[config.mk]
export PLATFORM = ihp-sg13g2
export DESIGN_NAME = pwm_capture
export DESIGN_NICKNAME = d
export VERILOG_FILES = /design/src/rtl/pwm_capture.sv
export SDC_FILE = /design/constraint.sdc
export NUM_CORES = 1
export LEC_CHECK = 0
export BUFFER_PORTS_ARGS = -buffer_cell sg13g2_buf_2
export CORE_ASPECT_RATIO = 1.1
export CORE_MARGIN = 20
export CORE_UTILIZATION = 40
export CTS_BUF_LIST = sg13g2_buf_2 sg13g2_buf_4 sg13g2_buf_8
export CTS_CLUSTER_DIAMETER = 200
export CTS_CLUSTER_SIZE = 7
export DETAILED_ROUTE_END_ITERATION = 10
export GPL_ROUTABILITY_DRIVEN = 0
export PLACE_DENSITY_LB_ADDON = 0.3
export RECOVER_POWER = 100
export SYNTH_ARGS = -nofsm -noshare
export SYNTH_HDL_FRONTEND = slang
export SYNTH_SLANG_ARGS = --single-unit
[constraint.sdc]
create_clock -name pwm_clk -period 3.65 [get_ports pwm_clk]
set_clock_uncertainty 0.05 [all_clocks]
set_input_delay 0.1825 -clock pwm_clk [delete_from_list [all_inputs] [get_ports pwm_clk]]
set_output_delay 0.1825 -clock pwm_clk [all_outputs]
set_load 0.005 [all_outputs]
[src/rtl/pwm_capture.sv]
`default_nettype none
// =============================================================================
// Module      : pwm_capture
// Description : Measures the high time and rise-to-rise period of an
//               asynchronous PWM input, with timeout on missing edges.
//               Optional glitch filter: define PWM_CAPTURE_FILTER_EN.
// Revision    : 1.0 - initial release
// =============================================================================
module pwm_capture #(
    parameter int unsigned CNT_W   = 16,
    parameter int unsigned TIMEOUT = 16'hFFFF
) (
    input  logic             pwm_clk,
    input  logic             pwm_reset,
    input  logic             cap_en,
    input  logic             pwm_in,
    output logic [CNT_W-1:0] cap_high,
    output logic [CNT_W-1:0] cap_period,
    output logic             cap_valid,
    output logic             cap_timeout
);

    // The counter value at which the cycle that would reach TIMEOUT fires instead
    localparam logic [CNT_W-1:0] c_tmo_last = CNT_W'(TIMEOUT - 1);
    localparam logic [CNT_W-1:0] c_one      = CNT_W'(1);

    typedef enum logic [1:0] {
        S_IDLE = 2'd0,
        S_ARM  = 2'd1,
        S_HIGH = 2'd2,
        S_LOW  = 2'd3
    } state_t;

    state_t           state_q, state_d;
    logic [CNT_W-1:0] cnt_q, cnt_d;
    logic [CNT_W-1:0] high_q, high_d;
    logic [CNT_W-1:0] cap_high_q, cap_high_d;
    logic [CNT_W-1:0] cap_period_q, cap_period_d;
    logic             cap_valid_q, cap_valid_d;
    logic             cap_timeout_q, cap_timeout_d;

    logic sync1_q, sync2_q, prev_q;
    logic w_level, w_rise, w_fall, w_tmo;
    logic [CNT_W-1:0] w_cnt_inc;

`ifdef PWM_CAPTURE_FILTER_EN
    logic [1:0] hist_q;
    logic       filt_q;

    always_ff @(posedge pwm_clk) begin
        if (pwm_reset) begin
            hist_q <= 2'b00;
            filt_q <= 1'b0;
        end else begin
            hist_q <= {hist_q[0], sync2_q};
            if ((sync2_q == hist_q[0]) && (sync2_q == hist_q[1]))
                filt_q <= sync2_q;
        end
    end

    assign w_level = filt_q;
`else
    assign w_level = sync2_q;
`endif

    always_ff @(posedge pwm_clk) begin
        if (pwm_reset) begin
            sync1_q <= 1'b0;
            sync2_q <= 1'b0;
            prev_q  <= 1'b0;
        end else begin
            sync1_q <= pwm_in;
            sync2_q <= sync1_q;
            prev_q  <= w_level;
        end
    end

    assign w_rise    = w_level & ~prev_q;
    assign w_fall    = ~w_level & prev_q;
    assign w_tmo     = (cnt_q == c_tmo_last);
    assign w_cnt_inc = (cnt_q == {CNT_W{1'b1}}) ? cnt_q : cnt_q + c_one;

    always_comb begin
        state_d       = state_q;
        cnt_d         = w_cnt_inc;
        high_d        = high_q;
        cap_high_d    = cap_high_q;
        cap_period_d  = cap_period_q;
        cap_valid_d   = 1'b0;
        cap_timeout_d = 1'b0;

        case (state_q)
            S_IDLE: begin
                cnt_d = '0;
                if (cap_en)
                    state_d = S_ARM;
            end
            S_ARM: begin
                if (w_rise) begin
                    state_d = S_HIGH;
                    cnt_d   = c_one;
                end else if (w_tmo) begin
                    cap_timeout_d = 1'b1;
                    cnt_d         = '0;
                end
            end
            S_HIGH: begin
                if (w_fall) begin
                    high_d  = cnt_q;
                    state_d = S_LOW;
                end else if (w_tmo) begin
                    cap_timeout_d = 1'b1;
                    state_d       = S_ARM;
                    cnt_d         = '0;
                end
            end
            S_LOW: begin
                if (w_rise) begin
                    cap_period_d = cnt_q;
                    cap_high_d   = high_q;
                    cap_valid_d  = 1'b1;
                    cnt_d        = c_one;
                    state_d      = S_HIGH;
                end else if (w_tmo) begin
                    cap_timeout_d = 1'b1;
                    state_d       = S_ARM;
                    cnt_d         = '0;
                end
            end
            default: begin
                state_d = S_IDLE;
                cnt_d   = '0;
            end
        endcase

        // Disable wins over any edge or timeout seen in the same cycle
        if (!cap_en) begin
            state_d       = S_IDLE;
            cnt_d         = '0;
            high_d        = high_q;
            cap_high_d    = cap_high_q;
            cap_period_d  = cap_period_q;
            cap_valid_d   = 1'b0;
            cap_timeout_d = 1'b0;
        end
    end

    always_ff @(posedge pwm_clk) begin
        if (pwm_reset) begin
            state_q       <= S_IDLE;
            cnt_q         <= '0;
            high_q        <= '0;
            cap_high_q    <= '0;
            cap_period_q  <= '0;
            cap_valid_q   <= 1'b0;
            cap_timeout_q <= 1'b0;
        end else begin
            state_q       <= state_d;
            cnt_q         <= cnt_d;
            high_q        <= high_d;
            cap_high_q    <= cap_high_d;
            cap_period_q  <= cap_period_d;
            cap_valid_q   <= cap_valid_d;
            cap_timeout_q <= cap_timeout_d;
        end
    end

    assign cap_high    = cap_high_q;
    assign cap_period  = cap_period_q;
    assign cap_valid   = cap_valid_q;
    assign cap_timeout = cap_timeout_q;

endmodule
`default_nettype wire

==> results of run 1 <==
## flip-flops by register name, indices dropped and copies added (netlist names)
| signal | flops |
|---|---|
| cap_high | 16 |
| cap_period | 16 |
| cnt_q | 16 |
| high_q | 16 |
| state_q | 2 |
| cap_timeout | 1 |
| cap_valid | 1 |
| prev_q | 1 |
| sync1_q | 1 |
| sync2_q | 1 |
## synth_stat cells
| master | number |
|---|---|
| and3_1 | 1 |
| nand3b_1 | 1 |
| o21ai_1 | 5 |
| nand2_1 | 104 |
| a21oi_1 | 63 |
| tiehi | 1 |
| nor3_1 | 5 |
| nand2b_1 | 4 |
| nand4_1 | 3 |
| inv_1 | 4 |
| buf_8 | 2 |
| nor3_2 | 1 |
| a21o_1 | 1 |
| dfrbpq_1 | 71 |
| and4_1 | 3 |
| nor2b_1 | 7 |
| xnor2_1 | 4 |
| a221oi_1 | 1 |
| buf_1 | 16 |
| xor2_1 | 3 |
| mux2_1 | 1 |
| nor2b_2 | 1 |
| nand2_2 | 1 |
| nor2_1 | 11 |
| and2_1 | 2 |
| a22oi_1 | 1 |
| nand3_1 | 8 |
| or2_1 | 1 |
| buf_2 | 1 |
## area by class of cell
| type | instances | area (sq um) | share of cell area |
|---|---|---|---|
| flip-flops and latches | 71 | 3478 | 0.5031 |
| inverters | 4 | 21.77 | 0.003150 |
| tie cells | 71 | 515.3 | 0.07454 |
| clock buffers | 17 | 391.9 | 0.05669 |
| clock inverters | 9 | 48.99 | 0.007087 |
| multi-input cells | 232 | 1985 | 0.2871 |
| repair buffers | 62 | 471.7 | 0.06824 |
## repair_timing
| action | 4_1_cts | 5_1_grt |
|---|---|---|
| endpoints found under the hold margin | 4 | 0 |
| hold buffers | 2 | 0 |
| setup buffers | 0 | 0 |
## power breakdown
group / internal, mW / total, mW / switching (mW)
Clock: 0.337 / 0.550 / 0.213
Combinational: 0.00584 / 0.0229 / 0.0170
Sequential: 1.05 / 1.06 / 0.00151
Total: 1.40 / 1.63 / 0.231
## placed cells by master, fill, tap and decap left out, types with 3 or more instances in the layout
cell type and count:
nand2b_1 4, nand3_1 8, buf_8 16, and4_1 3
xnor2_1 4, nand4_1 3, xor2_1 3, o21ai_1 5
tiehi 71, nor3_1 6, nor2_1 11, a21oi_1 63
nand2_1 104, inv_1 13, nor2b_1 8, buf_1 58
dfrbpq_1 71
## kinds of logic (layout without fill, tap and decap cells)
| group | Yosys count | in the layout |
|---|---|---|
| flops | 71 | 71 |
| compound gates | 71 | 71 |
| buf+inv | 23 | 92 |
| other cells | 1 | 71 |
| simple gates | 153 | 153 |
| mux | 1 | 1 |
| xor+xnor | 7 | 7 |
## path summary, 6_finish.rpt
kind,start,endpoint,slack [ns]
max,cnt_q[0]$_SDFF_PP0_,cnt_q[14]$_SDFF_PP0_,1.97
min,cap_en,cnt_q[0]$_SDFF_PP0_,0.02
max reg2reg,cnt_q[0]$_SDFF_PP0_,cnt_q[14]$_SDFF_PP0_,1.97
min reg2reg,sync1_q$_SDFF_PP0_,sync2_q$_SDFF_PP0_,0.22
## critical path, stage by stage, from the launching register on
cell	delay (ns)
dfrbpq_1	0.29
nand4_1	0.29
nor3_1	0.39
nor2b_1	0.28
and4_1	0.21
nor3_1	0.03
## through the flow
stage          utilization  hold slack [ns]
5_1_grt             0.5045          0.01068
6_report            0.5045          0.01956
2_1_floorplan            -           0.1964
4_1_cts             0.5099         0.003113
3_3_place_gp        0.4754           0.2010
3_5_place_dp        0.4754           0.2134
## per-layer routing
metal,routed length [um],up-vias
Metal5,4,-
Metal4,122,2
Metal3,4040,32
Metal2,5226,1031
Metal1,-,1334
==> run metrics, run 1 <==
FF+latch count, synth 71; final hold vios 0; fin area 6913 sq um; Post-DRT Antenna Nets 0; Final Non-Filler Cells 466; CTS Buf Count 17; Metal3 Usage GRT 0.08503; XOR/XNOR share of the synthesized area 0.01790; HP Class primary input to flop; clock buffer depth 2; Layout Nets 463; Worst setup SP type flop; largest family of logic cells by synthesized area simple AND/OR/NAND/NOR gates; routed vias 2399; Die Y 164.9 um; drc violations 0; Final period util 0.4590; I/O Pins 38; Metal4 layer usage reported by global route 0.0007456; Syn-to-layout area delta 21.80%; WHS Path Cells 3; compound-gate portion of the synthesized area 0.1154; grt total ovfl 0; Data required, critical path 3.80 ns; Leak Pwr 441.1 nW; DR WL/cell 20.16 um; grt peak-use layer Metal2; fraction of final layout cells sized beyond drive strength 1 0.04292; area of placed instances 6514 sq um; RSZ-0062 raised after global routing false; Tot GR Track Use 0.05435; Die X 153.6 um; Tap Count 0; failing checks max-fanout violations; max-fanout violation count 1; maximum capacitance violations 0; initial antenna violation count 0; P per Cell Area 235.6 nW/um^2; # resized after CTS 0; IR drop worst, VDD 5275 uV; initial DRC count 84; Setup violations, final 0; clock tree from TritonCTS built; final slew viol count 0; n_diodes 0; Slew @ Worst Pin 0.3806 ns; min cycle time layout 1.675 ns; Clk Latency, worst-skew pair 0.33 ns; Initial Utilization 0.4142; synthesized area per cell 17.36 sq um; Synth Warn # 1; Synth area leader dfrbpq_1; CP Max Fanout 8; vias in the first global route 2574; relative slew slack 0.8482; first-pass GRT wire length 15.58 mm; total power 1.629 mW; CTS root buf buf_4; Fillers 838; hpwl dp 7.307 mm; DRT Pass-1 Iters 4; arrival time worst endpoint 1.82 ns; kind of critical path flop to flop; worst slack, placed 2.033 ns; Synth cell types 29; DR vias/cell 5.148; fmax 596.8 MHz; Syn Inst Count 327; status complete, but fails checks; Die ar. 25330 sq um; Simple-Gate Fraction of Synth Area 0.2152; CP Capture Type flop; mux cell area share after synthesis 0.003197; Routed WL 9.395 mm; Metal2 global-route usage 0.1390; area fraction of the dominant cell type after synthesis 0.6129; Core Region 13700 sq um; H-tree depth 4; row count 32; final setup margin 1.975 ns; Worst Reg-to-Reg Cells 5; DP Cell Count 438; cells taking the most area after synthesis dfrbpq_1 61%, nand2_1 13%, a21oi_1 10%; largest net degree at the start of global routing 17; setup TNS 0 ns; CTS Sinks 71; Netlist Area Pre-Place 5675 sq um; clk slew on worst S/H paths 0.03 ns; Seq/Total Area, Yosys 0.6129; PortBufs 37
(Power assumes the default switching activity.)
==> inputs of run 2 (changes only) <==
--- a/config.mk
+++ b/config.mk
@@ -5,6 +5,7 @@
 export SDC_FILE = /design/constraint.sdc
 export NUM_CORES = 1
 export LEC_CHECK = 0
+export ABC_AREA = 1
 export BUFFER_PORTS_ARGS = -buffer_cell sg13g2_buf_2
 export CORE_ASPECT_RATIO = 1.1
 export CORE_MARGIN = 20
==> constraint.sdc (replaced) <==
create_clock -name pwm_clk -period 1.5 [get_ports pwm_clk]
set_clock_uncertainty 0.05 [all_clocks]
set_input_delay 0.075 -clock pwm_clk [delete_from_list [all_inputs] [get_ports pwm_clk]]
set_output_delay 0.075 -clock pwm_clk [all_outputs]
set_load 0.005 [all_outputs]
==> run metrics, run 2 <==
status complete, but fails checks; failing checks max-fanout violations; area fraction of the dominant cell type after synthesis 0.6004; min cycle time layout 1.346 ns; Synth cell types 22; clock tree from TritonCTS built; sequential power share 0.645; setup TNS 0 ns; Initial Utilization 0.4192; kind of critical path flop to flop; CP Max Fanout 7; Die Y 166.2 um; total power 3.991 mW; maximum capacitance violations 0; Synth top cells by count 71 x dfrbpq_1, 68 x inv_1, 63 x a21oi_1; WHS Path Cells 4; Clk Latency, worst-skew pair 0.33 ns; Post-DRT Antenna Nets 0; first-pass GRT wire length 15.26 mm; reg-to-reg startpoint cnt_q[4]$_SDFF_PP0_; Worst R2R Setup Slack 0.15 ns; vias in the first global route 2615; final hold vios 0; CTS Sinks 71; drc violations 0; commonest non-fill, non-tap cell in the layout inv_1; register area 3478 sq um; RSZ-0062 raised after global routing false; Synth area leader dfrbpq_1; Int Pwr 3.416 mW; post-layout util 0.5218; commonest cells after routing, fill and taps aside 77 x inv_1, 71 x dfrbpq_1, 71 x tiehi, 66 x buf_1, 63 x a21oi_1; Die ar. 25720 sq um; Synth Warn # 1; DR WL/cell 18.56 um; initial antenna violation count 0; largest net degree at the start of global routing 17; routed vias 2552; Core Region 13820 sq um; FF+latch count, synth 71; Synth Flop Type dfrbpq_1; hold path startpoint cap_en; Die X 154.7 um; Metal4 Wirelength 84 um; Net Sw Frac 0.1440; Syn Inst Count 356; fraction of final layout cells sized beyond drive strength 1 0.06078; n_diodes 0; DRT Metal2 WL 5.507 mm; Multi-input gate area 1804 sq um; relative slew slack 0.9103; P per Cell Area 553.5 nW/um^2; hpwl dp 7.494 mm; Worst Reg-to-Reg Cells 7; Worst Hold End cnt_q[0]$_SDFF_PP0_; Seq/Total Area, Yosys 0.6004; worst stage delay on the critical path 0.26 ns; Syn-to-layout area delta 24.46%; Netlist Area Pre-Place 5793 sq um; routed wl Metal3 3.873 mm; H-tree depth 4; initial DRC count 56; combinational power share 0.022; cells taking the most area after synthesis dfrbpq_1 60%, a21oi_1 9.9%, o21ai_1 8.0%; Routed WL 9.464 mm; DRT Pass-1 Iters 4; Leak Pwr 433.1 nW; Worst setup SP type flop; Setup violations, final 0; clk slew on worst S/H paths 0.03 ns; arrival time worst endpoint 1.50 ns; I/O Pins 38; Data required, critical path 1.66 ns; critical path's top delay family simple AND/OR/NAND/NOR gates; P_sw 574.6 uW; Critical Path Slowest Stage Cell dfrbpq_1; max-fanout violation count 1; final slew viol count 0; CTS Buf Count 17; Layout Nets 507; grt total ovfl 0; row count 32; critical path cell sequence nand2_1 -> nor2_1 -> nand3_1 -> nor2_2 -> nand2_2 -> buf_1 -> a21oi_1; Clock power frac 0.334; PortBufs 37; clock buffer depth 2; Fillers 840; CP Capture Type flop; HP Class primary input to flop; cell with the most instances after synthesis dfrbpq_1; worst r2r dst cnt_q[7]$_SDFF_PP0_; Final period util 0.8976; CTS root buf buf_4; synthesized area per cell 16.27 sq um; fmax 742.8 MHz; DR vias/cell 5.004; Slew @ Worst Pin 0.2249 ns; IR drop worst, VDD 7346 uV; Tot GR Track Use 0.05287; Tap Count 0; number of buffer and inverter stages on the critical path 1
run 2: cell types whose count changed after synthesis, moves of 4 or more:
cell	change
nand2_1	-75
inv_1	+64
nor2b_1	-4
nor2_1	+9
o21ai_1	+46
nand2_2	+4
xnor2_1	+5
nand3_1	-4
run 2: cells by family after synthesis:
| logic type | after synthesis | synth area share |
|---|---|---|
| buffers and inverters | 85 | 0.08644 |
| XOR/XNOR | 9 | 0.02255 |
| flip-flops | 71 | 0.6004 |
| other | 1 | 0.001253 |
| AO/OA/AOI/OAI | 115 | 0.1810 |
| AND/OR/NAND/NOR | 75 | 0.1084 |
run 2: worst max-delay path by stage:
stage	slack, ns	cells past startpoint	end	startpoint
detailed placement	0.15	7	cnt_q[7]$_SDFF_PP0_	cnt_q[3]$_SDFF_PP0_
global placement	0.21	10	cap_high[1]$_SDFFE_PP0P_	sync2_q$_SDFF_PP0_
CTS	0.15	7	cnt_q[7]$_SDFF_PP0_	cnt_q[3]$_SDFF_PP0_
finish	0.15	7	cnt_q[7]$_SDFF_PP0_	cnt_q[4]$_SDFF_PP0_
floorplan	0.35	8	cnt_q[0]$_SDFF_PP0_	cnt_q[0]$_SDFF_PP0_
global route	0.03	7	cnt_q[14]$_SDFF_PP0_	cnt_q[4]$_SDFF_PP0_
run 2: layer usage:
metal / GRT usage / vias to the layer above / share of wire
Metal5: 0 / - / 0
Metal4: 0 / 0 / 0.0089
Metal3: 0.08038 / 20 / 0.41
Metal2: 0.1373 / 1095 / 0.58
Metal1: - / 1437 / -
run 2: cell type report:
cell class / instances / area share
multi-input cells: 199 / 0.2501
repair buffers: 75 / 0.08354
clock inverters: 9 / 0.006794
flip-flops and latches: 71 / 0.4824
inverters: 68 / 0.05133
tie cells: 71 / 0.07146
clock buffers: 17 / 0.05435
run 2: worst register-to-register path: cells and delay by family, from the launching register on:
| family | cells | stage delay, ns |
|---|---|---|
| flip-flops | 1 | 0.26 |
| AND/OR/NAND/NOR | 5 | 0.68 |
| AO/OA/AOI/OAI | 1 | 0.09 |
| buffers and inverters | 1 | 0.15 |
run 2: power by group through the flow:
stage	Sequential (mW)	Clock [mW]	Combinational (mW)
global placement	2.60	0	0.0802
global route	2.57	1.45	0.101
detailed placement	2.60	0	0.0806
floorplan	2.60	0	0.0579
finish	2.57	1.33	0.0874
CTS	2.57	1.37	0.0854
run 2: per-stage QoR:
stage               cell area [sq um]  cells  hold slack [ns]  setup WS, ns
detailed placement               6788    481           0.1838        0.1546
global placement                 6788    481           0.1798        0.2114
floorplan                        6301    426          0.07778        0.3489
finish                           7210    510          0.02229        0.1537
global route                     7210    510         0.006953       0.03232
CTS                              7278    510         0.006496        0.1456
run 2: repair_timing:
item | in CTS | in global routing
endpoints found under the hold margin | 4 | 0
resized for setup | 0 | 0
hold buffers | 3 | 0
setup buffers | 0 | 0
